===== config.mk =====
export PLATFORM = asap7
export DESIGN_NAME = ws_frame_sequencer
export DESIGN_NICKNAME = d
export VERILOG_FILES = /design/src/rtl/ws_frame_sequencer.sv
export SDC_FILE = /design/constraint.sdc
export NUM_CORES = 1
export LEC_CHECK = 0
export BUFFER_PORTS_ARGS = -buffer_cell BUFx4_ASAP7_75t_R
export CELL_PAD_IN_SITES_DETAIL_PLACEMENT = 0
export CELL_PAD_IN_SITES_GLOBAL_PLACEMENT = 2
export CORE_MARGIN = 1.2
export CORE_UTILIZATION = 40
export CORNER = BC
export DETAILED_ROUTE_END_ITERATION = 8
export PLACE_DENSITY = 0.82
export REMOVE_ABC_BUFFERS = 1
export SKIP_LAST_GASP = 1
export SYNTH_ARGS = -nofsm -noshare
export SYNTH_HDL_FRONTEND = slang
export SYNTH_SLANG_ARGS = --single-unit

===== constraint.sdc =====
# times in ps, capacitances in fF
create_clock -name clk -period 1930 [get_ports clk]
set_input_delay 193 -clock clk [delete_from_list [all_inputs] [get_ports clk]]
set_output_delay 193 -clock clk [all_outputs]
set_load 0.5 [all_outputs]

===== src/rtl/ws_frame_sequencer.sv =====
// ws_frame_sequencer: WS2812 frame scheduler for one LED chain.
// On each refresh tick it snapshots every pixel colour and the brightness,
// streams brightness-scaled GRB words to the bit serializer over a
// valid/ready handshake, waits for the serializer to drain, then holds
// the line idle for the latch gap before the next frame may start.
//
// Ports:
//   clk, rst     rising-edge clock, asynchronous active-high reset
//   enable       allows new frames to start; a frame in flight always completes
//   pix_in       NUM_PIX packed {R,G,B} words, pixel k at [24k+23:24k]
//   bright       global brightness, sampled when a frame is loaded
//   px_valid     px_data holds a word for the serializer
//   px_data      scaled pixel word in {G,R,B} order
//   px_ready     serializer accepts px_data this cycle
//   ser_busy     serializer still shifting out bits
//   busy         sequencer is in any state other than IDLE
//   frame_done   one-cycle pulse after the latch gap
module ws_frame_sequencer #(
    parameter int unsigned NUM_PIX        = 7,
    parameter int unsigned REFRESH_CYCLES = 400000,
    parameter int unsigned LATCH_CYCLES   = 1200
) (
    input  logic                    clk,
    input  logic                    rst,
    input  logic                    enable,
    input  logic [24*NUM_PIX-1:0]   pix_in,
    input  logic [7:0]              bright,
    output logic                    px_valid,
    output logic [23:0]             px_data,
    input  logic                    px_ready,
    input  logic                    ser_busy,
    output logic                    busy,
    output logic                    frame_done
);

    localparam int unsigned IDX_W = (NUM_PIX > 1) ? $clog2(NUM_PIX) : 1;
    localparam int unsigned REF_W = (REFRESH_CYCLES > 1) ? $clog2(REFRESH_CYCLES) : 1;
    localparam int unsigned LAT_W = (LATCH_CYCLES > 1) ? $clog2(LATCH_CYCLES) : 1;

    localparam logic [IDX_W-1:0] IDX_LAST = IDX_W'(NUM_PIX - 1);
    localparam logic [REF_W-1:0] REF_MAX  = REF_W'(REFRESH_CYCLES - 1);
    localparam logic [LAT_W-1:0] LAT_MAX  = LAT_W'(LATCH_CYCLES - 1);

    typedef enum logic [2:0] {
        IDLE,
        LOAD,
        SEND,
        DRAIN,
        LATCH
    } state_t;

    state_t           state;
    logic [REF_W-1:0] ref_cnt;
    logic             tick_c;
    logic             pending;
    logic [IDX_W-1:0] idx;
    logic [IDX_W-1:0] idx_nx_c;
    logic [LAT_W-1:0] lat_cnt;
    logic [7:0]       br_q;
    logic [23:0]      fb [NUM_PIX];

    // Scale each channel by (bright+1)/256 and reorder {R,G,B} -> {G,R,B}.
    function automatic logic [23:0] scale(input logic [23:0] rgb, input logic [7:0] b);
        logic [15:0] k;
        logic [15:0] pr;
        logic [15:0] pg;
        logic [15:0] pb;
        k  = 16'(b) + 16'd1;
        pr = 16'(rgb[23:16]) * k;
        pg = 16'(rgb[15:8])  * k;
        pb = 16'(rgb[7:0])   * k;
        return {pg[15:8], pr[15:8], pb[15:8]};
    endfunction

    assign tick_c   = (ref_cnt == REF_MAX);
    assign idx_nx_c = idx + IDX_W'(1);

    // Free-running frame-period counter, independent of enable and state.
    always_ff @(posedge clk or posedge rst) begin
        if (rst) begin
            ref_cnt <= '0;
        end else begin
            ref_cnt <= tick_c ? '0 : ref_cnt + REF_W'(1);
        end
    end

    // Frame snapshot; only meaningful once a LOAD has happened, so no reset.
    always_ff @(posedge clk) begin
        if (state == LOAD) begin
            for (int k = 0; k < NUM_PIX; k++) begin
                fb[k] <= pix_in[24*k +: 24];
            end
        end
    end

    // Frame sequencing FSM with registered outputs.
    always_ff @(posedge clk or posedge rst) begin
        if (rst) begin
            state      <= IDLE;
            px_valid   <= 1'b0;
            px_data    <= '0;
            busy       <= 1'b0;
            frame_done <= 1'b0;
            pending    <= 1'b0;
            idx        <= '0;
            lat_cnt    <= '0;
            br_q       <= '0;
        end else begin
            frame_done <= 1'b0;
            // Ticks that cannot start a frame right away collapse into one request.
            if (tick_c && ((state != IDLE) || !enable)) begin
                pending <= 1'b1;
            end
            case (state)
                IDLE: begin
                    if (enable && (tick_c || pending)) begin
                        state   <= LOAD;
                        busy    <= 1'b1;
                        pending <= 1'b0;
                    end
                end
                LOAD: begin
                    idx      <= '0;
                    br_q     <= bright;
                    px_data  <= scale(pix_in[23:0], bright);
                    px_valid <= 1'b1;
                    state    <= SEND;
                end
                SEND: begin
                    if (px_ready) begin
                        if (idx == IDX_LAST) begin
                            px_valid <= 1'b0;
                            state    <= DRAIN;
                        end else begin
                            idx     <= idx_nx_c;
                            px_data <= scale(fb[idx_nx_c], br_q);
                        end
                    end
                end
                DRAIN: begin
                    if (!ser_busy) begin
                        lat_cnt <= '0;
                        state   <= LATCH;
                    end
                end
                LATCH: begin
                    if (lat_cnt == LAT_MAX) begin
                        frame_done <= 1'b1;
                        busy       <= 1'b0;
                        state      <= IDLE;
                    end else begin
                        lat_cnt <= lat_cnt + LAT_W'(1);
                    end
                end
                default: begin
                    state <= IDLE;
                end
            endcase
        end
    end

endmodule


===== asap7_excerpts/config.mk =====
# Some lines of asap7/config.mk
# The design's config.mk overrides what is set with ?=.
export DONT_USE_CELLS          = *x1p*_ASAP7* *xp*_ASAP7*
export DONT_USE_CELLS          += SDF* ICG*
export IO_PLACER_H             ?= M4
export IO_PLACER_V             ?= M5
export MIN_ROUTING_LAYER       ?= M2
export MIN_CLK_ROUTING_LAYER   ?= M4
export MAX_ROUTING_LAYER       ?= M7

===== asap7_excerpts/tech.lef =====
# Some lines of asap7/lef/asap7_tech_1x_201209.lef
LAYER M1
  TYPE ROUTING ;
  DIRECTION VERTICAL ;
  PITCH 0.036 ;
  WIDTH 0.018 ;
END M1
LAYER M2
  TYPE ROUTING ;
  DIRECTION HORIZONTAL ;
  WIDTH 0.018 ;
  PITCH 0.045 0.036 ;
END M2
LAYER M3
  TYPE ROUTING ;
  DIRECTION VERTICAL ;
  PITCH 0.036 ;
  WIDTH 0.018 ;
END M3
LAYER M4
  TYPE ROUTING ;
  DIRECTION HORIZONTAL ;
  PITCH 0.048 ;
  WIDTH 0.024 ;
END M4
LAYER M5
  TYPE ROUTING ;
  DIRECTION VERTICAL ;
  PITCH 0.048 ;
  WIDTH 0.024 ;
END M5
LAYER M6
  TYPE ROUTING ;
  DIRECTION HORIZONTAL ;
  PITCH 0.064 ;
  WIDTH 0.032 ;
END M6
LAYER M7
  TYPE ROUTING ;
  DIRECTION VERTICAL ;
  PITCH 0.064 ;
  WIDTH 0.032 ;
  TYPE ROUTING ;
  DIRECTION VERTICAL ;
END M7
# Some lines of asap7/lef/asap7sc7p5t_28_R_1x_220121a.lef
SITE asap7sc7p5t
  CLASS CORE ;
  SIZE 0.054 BY 0.270 ;
END asap7sc7p5t

===== asap7_excerpts/setRC.tcl =====
# Some lines of asap7/setRC.tcl
# kohm/um and fF/um, for estimates until the routed wires are extracted.
set_layer_rc -layer M2 -resistance 4.62311E-02 -capacitance 1.84542E-01
set_layer_rc -layer M3 -resistance 3.63251E-02 -capacitance 1.53955E-01
set_layer_rc -layer M4 -resistance 2.03083E-02 -capacitance 1.89434E-01
set_layer_rc -layer M5 -resistance 1.93005E-02 -capacitance 1.71593E-01
set_layer_rc -layer M6 -resistance 1.18619E-02 -capacitance 1.76146E-01
set_layer_rc -layer M7 -resistance 1.25311E-02 -capacitance 1.47030E-01
set_wire_rc -signal -resistance 3.23151E-02 -capacitance 1.73323E-01
set_wire_rc -clock -resistance 5.13971E-02 -capacitance 1.44549E-01

===== asap7_excerpts/cells.lib =====
/* Excerpt of the cell library that the flow read, with its values unchanged. It holds, for a
   selection of cell families, the type with the most instances after synthesis. Some cells of the
   worst setup path after layout are included. Some of that path's arcs have their delay table, with
   only the index points near the path's slews and loads. Where several tables fit an arc's edges,
   the slowest sets its delay; tables that set no delay on this path are left out. The other tables
   are samples, cut to their first index points. Units and nominal conditions, the same in each
   file, are given once. Other cells, attributes and tables are omitted. */
/* asap7/lib/NLDM/asap7sc7p5t_AO_RVT_FF_nldm_211120.lib.gz */
library (asap7sc7p5t_AO_RVT_FF_nldm_211120) {
  delay_model : table_lookup;
  capacitive_load_unit (1,ff);
  leakage_power_unit : "1pW";
  time_unit : "1ps";
  voltage_unit : "1V";
  nom_temperature : 0;
  nom_voltage : 0.77;
  operating_conditions (PVT_0P77V_0C) {
    process : 1;
    temperature : 0;
    voltage : 0.77;
  }
  lu_table_template (delay_template_7x7_x1) {
    variable_1 : input_net_transition;
    variable_2 : total_output_net_capacitance;
  }
  cell (AO21x1_ASAP7_75t_R) {
    area : 0.08748;
    leakage_power () {
      value : 82.0151;
    }
    pin (Y) {
      direction : output;
      function : "(A1 * A2) + (B)";
      max_capacitance : 46.08;
    }
    pin (A1) {
      direction : input;
      capacitance : 0.620008;
      rise_capacitance : 0.620008;
      fall_capacitance : 0.611597;
    }
    pin (A2) {
      direction : input;
      capacitance : 0.634173;
      rise_capacitance : 0.634173;
      fall_capacitance : 0.634001;
    }
    pin (B) {
      direction : input;
      capacitance : 0.634463;
      rise_capacitance : 0.626818;
      fall_capacitance : 0.634463;
    }
  }
  cell (AO21x2_ASAP7_75t_R) {
    area : 0.10206;
    pin (Y) {
      direction : output;
      function : "(A1 * A2) + (B)";
      max_capacitance : 92.16;
      timing () {
        related_pin : "A2";
        timing_sense : positive_unate;
        timing_type : combinational;
        cell_rise (delay_template_7x7_x1) {
          index_1 ("10, 20");
          index_2 ("1.44, 2.88");
          values ( \
            "16.5757, 19.0694", \
            "19.1779, 21.6981" \
          );
        }
      }
    }
    pin (A1) {
      direction : input;
      capacitance : 0.619635;
      rise_capacitance : 0.619635;
      fall_capacitance : 0.612907;
    }
    pin (A2) {
      direction : input;
      capacitance : 0.635558;
      rise_capacitance : 0.635482;
      fall_capacitance : 0.635558;
    }
    pin (B) {
      direction : input;
      capacitance : 0.635811;
      rise_capacitance : 0.628616;
      fall_capacitance : 0.635811;
    }
  }
}
/* asap7/lib/NLDM/asap7sc7p5t_INVBUF_RVT_FF_nldm_220122.lib.gz */
library (asap7sc7p5t_INVBUF_RVT_FF_nldm_211120) {
  lu_table_template (delay_template_7x7_x1) {
    variable_1 : input_net_transition;
    variable_2 : total_output_net_capacitance;
  }
  cell (INVx1_ASAP7_75t_R) {
    area : 0.04374;
    leakage_power () {
      value : 32.6162;
    }
    pin (Y) {
      direction : output;
      function : "!A";
      max_capacitance : 46.08;
      timing () {
        related_pin : "A";
        timing_sense : negative_unate;
        timing_type : combinational;
        cell_fall (delay_template_7x7_x1) {
          index_1 ("80, 160");
          index_2 ("11.52, 23.04, 46.08");
          values ( \
            "53.035, 80.1167, 133.667", \
            "69.4384, 104.651, 159.314" \
          );
        }
      }
    }
    pin (A) {
      direction : input;
      capacitance : 0.683716;
      rise_capacitance : 0.683678;
      fall_capacitance : 0.683716;
    }
  }
}
/* asap7/lib/NLDM/asap7sc7p5t_SIMPLE_RVT_FF_nldm_211120.lib.gz */
library (asap7sc7p5t_SIMPLE_RVT_FF_nldm_250407) {
  lu_table_template (delay_template_7x7) {
    variable_1 : input_net_transition;
    variable_2 : total_output_net_capacitance;
  }
  power_lut_template (power_template_7x7) {
    variable_1 : input_transition_time;
    variable_2 : total_output_net_capacitance;
  }
  cell (AND2x2_ASAP7_75t_R) {
    area : 0.08748;
    cell_leakage_power : 91.3895;
    leakage_power () {
      value : 91.3895;
    }
    pin (Y) {
      direction : output;
      function : "(A * B)";
      max_capacitance : 92.16;
      timing () {
        related_pin : "B";
        timing_sense : positive_unate;
        timing_type : combinational;
        cell_fall (delay_template_7x7) {
          index_1 ("40, 80");
          index_2 ("1.44, 2.88, 5.76");
          values ( \
            "23.5796, 25.9486, 29.8863", \
            "30.38, 32.9329, 37.0757" \
          );
        }
      }
    }
    pin (A) {
      direction : input;
      capacitance : 0.565527;
      rise_capacitance : 0.565527;
      fall_capacitance : 0.554236;
    }
    pin (B) {
      direction : input;
      capacitance : 0.577011;
      rise_capacitance : 0.576139;
      fall_capacitance : 0.577011;
    }
  }
  cell (FAx1_ASAP7_75t_R) {
    area : 0.20412;
    cell_leakage_power : 145.43;
    leakage_power () {
      value : 145.43;
    }
    pin (CON) {
      direction : output;
      function : "(!A * !B) + (!A * !CI) + (!B * !CI)";
      max_capacitance : 46.08;
      internal_power () {
        related_pin : "CI";
        rise_power (power_template_7x7) {
          index_1 ("5, 10");
          index_2 ("0.72, 1.44");
          values ( \
            "0.563796, 0.567679", \
            "0.555499, 0.561588" \
          );
        }
      }
    }
    pin (SN) {
      direction : output;
      function : "(A * B * !CI) + (A * !B * CI) + (!A * B * CI) + (!A * !B * !CI)";
      max_capacitance : 46.08;
    }
    pin (A) {
      direction : input;
      capacitance : 2.04328;
      rise_capacitance : 2.04328;
      fall_capacitance : 2.0414;
    }
    pin (B) {
      direction : input;
      capacitance : 2.24198;
      rise_capacitance : 2.23871;
      fall_capacitance : 2.24198;
    }
    pin (CI) {
      direction : input;
      capacitance : 1.65129;
      rise_capacitance : 1.64904;
      fall_capacitance : 1.65129;
    }
  }
  cell (MAJx2_ASAP7_75t_R) {
    area : 0.13122;
    pin (Y) {
      direction : output;
      function : "(A * B) + (A * C) + (B * C)";
      max_capacitance : 92.16;
      timing () {
        related_pin : "C";
        timing_sense : positive_unate;
        timing_type : combinational;
        when : "(!A * B)";
        cell_fall (delay_template_7x7) {
          index_1 ("5, 10, 20");
          index_2 ("2.88, 5.76, 11.52");
          values ( \
            "22.0238, 26.22, 33.548", \
            "23.3755, 27.5774, 34.9111", \
            "25.8125, 30.0167, 37.3536" \
          );
        }
      }
    }
    pin (A) {
      direction : input;
      capacitance : 0.660089;
      rise_capacitance : 0.660089;
      fall_capacitance : 0.659783;
    }
    pin (B) {
      direction : input;
      capacitance : 1.2507;
      rise_capacitance : 1.23965;
      fall_capacitance : 1.2507;
    }
    pin (C) {
      direction : input;
      capacitance : 1.07706;
      rise_capacitance : 1.07451;
      fall_capacitance : 1.07706;
    }
  }
  cell (OR3x1_ASAP7_75t_R) {
    area : 0.08748;
    pin (Y) {
      direction : output;
      function : "(A) + (B) + (C)";
      max_capacitance : 46.08;
      timing () {
        related_pin : "C";
        timing_sense : positive_unate;
        timing_type : combinational;
        cell_fall (delay_template_7x7) {
          index_1 ("10, 20");
          index_2 ("0.72, 1.44, 2.88");
          values ( \
            "20.6325, 23.1986, 27.4568", \
            "22.3352, 24.8895, 29.1497" \
          );
        }
      }
    }
    pin (A) {
      direction : input;
      capacitance : 0.653695;
      rise_capacitance : 0.653695;
      fall_capacitance : 0.652467;
    }
    pin (B) {
      direction : input;
      capacitance : 0.613187;
      rise_capacitance : 0.60146;
      fall_capacitance : 0.613187;
    }
    pin (C) {
      direction : input;
      capacitance : 0.646268;
      rise_capacitance : 0.633163;
      fall_capacitance : 0.646268;
    }
  }
}
/* asap7/lib/NLDM/asap7sc7p5t_SEQ_RVT_FF_nldm_220123.lib */
library (asap7sc7p5t_SEQ_RVT_FF_nldm_220123) {
  lu_table_template (delay_template_7x7) {
    variable_1 : input_net_transition;
    variable_2 : total_output_net_capacitance;
  }
  cell (DFFASRHQNx1_ASAP7_75t_R) {
    area : 0.37908;
    pin (QN) {
      direction : output;
      function : "IQN";
      max_capacitance : 46.08;
      timing () {
        related_pin : "CLK";
        timing_sense : non_unate;
        timing_type : rising_edge;
        cell_rise (delay_template_7x7) {
          index_1 ("10, 20");
          index_2 ("11.52, 23.04, 46.08");
          values ( \
            "74.0094, 104.727, 165.441", \
            "76.7139, 107.432, 168.159" \
          );
        }
      }
    }
    pin (CLK) {
      direction : input;
      capacitance : 0.503152;
      rise_capacitance : 0.503152;
      fall_capacitance : 0.502958;
    }
    pin (D) {
      direction : input;
      capacitance : 0.623429;
      rise_capacitance : 0.623429;
      fall_capacitance : 0.620511;
    }
    pin (RESETN) {
      direction : input;
      capacitance : 0.802909;
      rise_capacitance : 0.802909;
      fall_capacitance : 0.800303;
    }
    pin (SETN) {
      direction : input;
      capacitance : 1.16446;
      rise_capacitance : 1.16211;
      fall_capacitance : 1.16446;
    }
    ff (IQN,IQNN) {
      clear : "!SETN";
      clocked_on : "CLK";
      next_state : "!D";
      preset : "!RESETN";
    }
  }
}

* The excerpt's cells in the synthesized netlist
Cells by type:
- INVx1 | count 410, area 17.933 µm²
- AND2x2 | count 360, area 31.493 µm²
- AO21x1 | count 293, area 25.632 µm²
- FAx1 | count 195, area 39.803 µm²
- DFFASRHQNx1 | count 72, area 27.294 µm²
- OR3x1 | count 58, area 5.074 µm²
- MAJx2 | count 54, area 7.086 µm²
- AO21x2 | count 1, area 0.102 µm²
- other types (49) | count 1414, area 186.566 µm²
- all cells | count 2857, area 340.982 µm²

* Cell delays on the worst setup path of the routed design
With extracted wires. A load is pins plus wire; the timer also models wire resistance, so a delay can differ from the table's value at that load.
Start of the path: path type flip-flop to flip-flop, clock arrival at the launching flip-flop 64.8 ps
Arcs:
- DFFASRHQNx1 | arc CLK -> QN, edge in and out rise -> rise, wire delay to the input 0.0 ps, slew at the input 13.1 ps, load 18.66 fF, arc delay 92.2 ps, output arrival 157.1 ps
- INVx1 | arc A -> Y, edge in and out rise -> fall, wire delay to the input 2.9 ps, slew at the input 124.1 ps, load 24.76 fF, arc delay 91.4 ps, output arrival 251.4 ps
- OA211x2 | arc C -> Y, edge in and out fall -> fall, wire delay to the input 15.1 ps, slew at the input 156.8 ps, load 0.77 fF, arc delay 66.3 ps, output arrival 332.8 ps
- OR3x1 | arc C -> Y, edge in and out fall -> fall, wire delay to the input 0.1 ps, slew at the input 13.9 ps, load 0.74 fF, arc delay 21.3 ps, output arrival 354.2 ps
- OA211x2 | arc C -> Y, edge in and out fall -> fall, wire delay to the input 0.1 ps, slew at the input 9.6 ps, load 12.62 fF, arc delay 40.6 ps, output arrival 394.9 ps
- AND2x2 | arc B -> Y, edge in and out fall -> fall, wire delay to the input 7.5 ps, slew at the input 48.5 ps, load 2.10 fF, arc delay 26.1 ps, output arrival 428.5 ps
- FAx1 | arc A -> SN, edge in and out fall -> fall, wire delay to the input 0.1 ps, slew at the input 10.8 ps, load 0.73 fF, arc delay 28.6 ps, output arrival 457.1 ps
- INVx1 | arc A -> Y, edge in and out fall -> rise, wire delay to the input 0.1 ps, slew at the input 19.7 ps, load 1.69 fF, arc delay 12.2 ps, output arrival 469.4 ps
- FAx1 | arc CI -> SN, edge in and out rise -> fall, wire delay to the input 0.1 ps, slew at the input 15.2 ps, load 0.76 fF, arc delay 29.6 ps, output arrival 499.1 ps
- INVx1 | arc A -> Y, edge in and out fall -> rise, wire delay to the input 0.1 ps, slew at the input 20.9 ps, load 2.49 fF, arc delay 15.0 ps, output arrival 514.1 ps
- FAx1 | arc B -> SN, edge in and out rise -> fall, wire delay to the input 0.2 ps, slew at the input 19.8 ps, load 0.82 fF, arc delay 31.5 ps, output arrival 545.8 ps
- INVx1 | arc A -> Y, edge in and out fall -> rise, wire delay to the input 0.1 ps, slew at the input 20.9 ps, load 2.28 fF, arc delay 14.3 ps, output arrival 560.2 ps
- FAx1 | arc B -> SN, edge in and out rise -> fall, wire delay to the input 0.1 ps, slew at the input 18.7 ps, load 2.09 fF, arc delay 47.0 ps, output arrival 607.3 ps
- AO222x2 | arc B2 -> Y, edge in and out fall -> fall, wire delay to the input 0.2 ps, slew at the input 45.3 ps, load 0.77 fF, arc delay 38.1 ps, output arrival 645.6 ps
- INVx1 | arc A -> Y, edge in and out fall -> rise, wire delay to the input 0.1 ps, slew at the input 9.7 ps, load 1.53 fF, arc delay 8.8 ps, output arrival 654.5 ps
- NAND3x1 | arc B -> Y, edge in and out rise -> fall, wire delay to the input 0.1 ps, slew at the input 11.8 ps, load 1.00 fF, arc delay 8.2 ps, output arrival 662.9 ps
- OA31x2 | arc A1 -> Y, edge in and out fall -> fall, wire delay to the input 0.0 ps, slew at the input 20.5 ps, load 2.38 fF, arc delay 21.4 ps, output arrival 684.3 ps
- MAJx2 | arc C -> Y, edge in and out fall -> fall, wire delay to the input 0.3 ps, slew at the input 12.4 ps, load 5.03 fF, arc delay 26.7 ps, output arrival 711.3 ps
- OA222x2 | arc B1 -> Y, edge in and out fall -> fall, wire delay to the input 0.7 ps, slew at the input 19.8 ps, load 1.29 fF, arc delay 25.6 ps, output arrival 737.6 ps
- AOI21x1 | arc B -> Y, edge in and out fall -> rise, wire delay to the input 0.1 ps, slew at the input 10.0 ps, load 3.84 fF, arc delay 17.0 ps, output arrival 754.7 ps
- MAJx2 | arc C -> Y, edge in and out rise -> rise, wire delay to the input 0.5 ps, slew at the input 33.3 ps, load 0.54 fF, arc delay 20.5 ps, output arrival 775.6 ps
- AO221x1 | arc A2 -> Y, edge in and out rise -> rise, wire delay to the input 0.0 ps, slew at the input 6.8 ps, load 1.77 fF, arc delay 23.6 ps, output arrival 799.2 ps
- XNOR2x1 | arc A -> Y, edge in and out rise -> rise, wire delay to the input 0.2 ps, slew at the input 16.5 ps, load 0.81 fF, arc delay 17.6 ps, output arrival 816.9 ps
- AO21x2 | arc A2 -> Y, edge in and out rise -> rise, wire delay to the input 0.1 ps, slew at the input 13.0 ps, load 0.75 fF, arc delay 16.2 ps, output arrival 833.1 ps
At the end point: arrival 833.2 ps, required time 1981.3 ps, slack 1148.1 ps

==> flow_summary.ini <==
[run]
drv_cap = 0

[worst_setup_path]
arrival_ps = 833
crit_fanout = 25
cp_slowest_cell = DFFASRHQNx1
path_class = flop to flop
cp_data_required_time_ps = 1981
crit_chain = INVx1, OA211x2, OR3x1, OA211x2, AND2x2, FAx1, INVx1, FAx1, INVx1, FAx1, INVx1, FAx1, AO222x2, INVx1, NAND3x1, OA31x2, MAJx2, OA222x2, AOI21x1, MAJx2, AO221x1, XNOR2x1, AO21x2
cp_common_cell = INVx1
startpoint_type = flop
crit_path_end_kind = flop
cpPeakStageDelay_ps = 92

[finish]
antenna_cells = 0
multi_input_area_sq_um = 233
seqCellArea_sq_um = 76.3
area_growth_pct = 7.49
layout.nets = 3366
drive_above_1_share = 0.357
final_area_sq_um = 367
fill_cells = 4393

[grt]
grt_pass1_vias = 23152
grt_util_all_layers = 0.0956
grt_max_degree = 113
grt_pass1_wl_um = 12400
overflow = 0

[timing]
worstMarginPinSlew_ps = 364
grt_setup_unrepaired = false
fin_setup_tns_ps = 0
fin_crit_sh = 0.405
setup_viol = 0
period_needed_ps = 782
drv_slew = 79
fin_skew_ps = 8.06
max_freq_mhz = 1280
final_hold_viol_count = 0
relSlewSlack = -0.136

[route]
routedWlPerCell_um = 2.45
drc_errors = 0
first_pass_iters = 4
vias_per_cell = 7.39
initialDrtViolationCount = 638
routed_wl_um = 8020
postRouteAntennaNets = 0
via_count = 24137

[yosys]
async_reset_ff_frac = 0.300
synth_cell_types = 57
syn_inst = 2857
synth.area.top_cells = DFFHQNx1 14%, FAx1 12%, AND2x2 9.2%, DFFASRHQNx1 8.0%, AO21x1 7.5%
ys_seq_elements = 240
seq_area_frac_synth = 0.224
yosys_most_used_dff = DFFHQNx1
synth_top_area_frac = 0.144
yosys.area.top_type = DFFHQNx1
syn_area_sq_um = 341
syn_area_per_cell_sq_um = 0.119
ys_warn_count = 2

[clocking]
cts-root-buf = BUFx8
cts_tree = done
worstSkewPairLatency_ps = 70
postCtsSetupBuffers = 0
cts.sinks = 240
h-tree-depth = 1
ctsResizeCount = 0
cts-buffers-inserted = 15
clockBufferDepth = 3
cts_hold_buffers = 0
cts.clk_slew.worst_paths_ps = 16

[placement]
gp_congestion = 0.573
placed_area_sq_um = 361
port_buffers = 207
place_hpwl_um = 6240

[die]
ios = 208
dieHeight_um = 31.6
rows = 107
core_sq_um = 841
start_util = 0.406
die_w_um = 31.6
die-area_sq_um = 998

[outcome]
outcome = finished, violations left
violations = max-slew violations

[min_path]
hold_path_class = flop to flop
==> cell usage after synthesis (17+ instances only) <==
master	count
OR2x2	49
AND2x2	360
OR3x1	58
AO221x1	30
MAJx2	54
XOR2x2	55
OR4x1	17
AOI21x1	30
XNOR2x2	142
OA211x2	62
NAND2x1	132
AND3x1	140
NOR2x1	165
FAx1	195
AO21x1	293
OAI22x1	21
OAI21x1	27
DFFASRHQNx1	72
OA21x2	61
AND4x1	21
INVx1	410
BUFx2	149
DFFHQNx1	168
==> cell usage in the layout (no fill, tap or decap), drive strengths merged, types with 30 or more instances in the layout <==
cell type    n
INV        417
AND2       362
AO21       294
BUF        235
FA         195
DFFHQN     168
NOR2       166
XNOR2      154
AND3       143
NAND2      133
DFFASRHQN   72
TIEHI       72
OA211       62
OR3         62
OA21        61
XOR2        56
MAJ         54
OR2         50
AOI21       30
AO221       30
==> kinds of logic (layout without fill, tap and decap cells) <==
logic type / after synthesis / after routing / share of synthesized area
AOI/OAI and AO/OA: 602 / 602 / 0.191
xor gates and xnor gates: 210 / 210 / 0.0993
adders and majority gates: 249 / 249 / 0.138
buffers and inverters: 582 / 653 / 0.0923
DFF: 240 / 240 / 0.224
other: 1 / 72 / 0.000128
and+or+nand+nor: 973 / 973 / 0.256
==> per-layer routing <==
layer | up-vias | GRT usage | share of wire | wire length [um]
M6 | 0 | 0 | 0 | 0
M1 | 9005 | - | - | -
M5 | 2 | 0.0128 | 0.022 | 179
M2 | 13881 | 0.225 | 0.40 | 3180
M3 | 1098 | 0.204 | 0.51 | 4060
M7 | - | 0 | 0 | 0
M4 | 151 | 0.0200 | 0.074 | 594
==> area by class of cell <==
cell class / count / area share
multi-input cells: 2034 / 0.637
tie cells: 72 / 0.00859
inverters: 411 / 0.0491
flip-flops and latches: 240 / 0.208
clock buffers: 19 / 0.0136
repair buffers: 216 / 0.0603
clock inverters: 7 / 0.00239
well taps: 268 / 0.0213
==> flip-flops by register name (all words and copies together), names as in the netlist <==
register / count
frame_done: 1
pending: 1
busy: 1
idx: 3
lat_cnt: 11
px_data: 24
ref_cnt: 19
br_q: 8
px_valid: 1
state: 3
fb: 168
==> stage by stage <==
stage	hold slack (ps)	util	cells	setup slack, ps
after global routing	39.5	0.436	3267	1113
after floorplan	36.9	-	2757	812
after global placement	39.1	0.429	3241	1118
after CTS	38.7	0.436	3267	1148
after detailed placement	38.6	0.429	3241	1113
final	38.7	0.436	3267	1148
==> worst paths after layout <==
path	from	end	slack, ps	cells after the start
max in group asynchronous	rst	idx[1]	1682	3
max	idx[0]	px_data[5]	1148	23
min in group asynchronous	rst	ref_cnt[15]	142	2
min reg2reg	px_data[15]	px_data[15]	39	1
min	px_data[15]	px_data[15]	39	1
max reg2reg	idx[0]	px_data[5]	1148	23
==> worst max-delay path, delay by kind of cell (launching register included) <==
kind	cells	cell delay (ps)
XOR/XNOR	1	18
buffers and inverters	5	142
adder cells (fa/ha/maj)	6	184
flip-flops	1	92
AO/OA/AOI/OAI	8	249
AND/OR/NAND/NOR	3	56
Power is not shown: default switching activity piles up to over one toggle a cycle in this logic, so the estimate is an artifact.
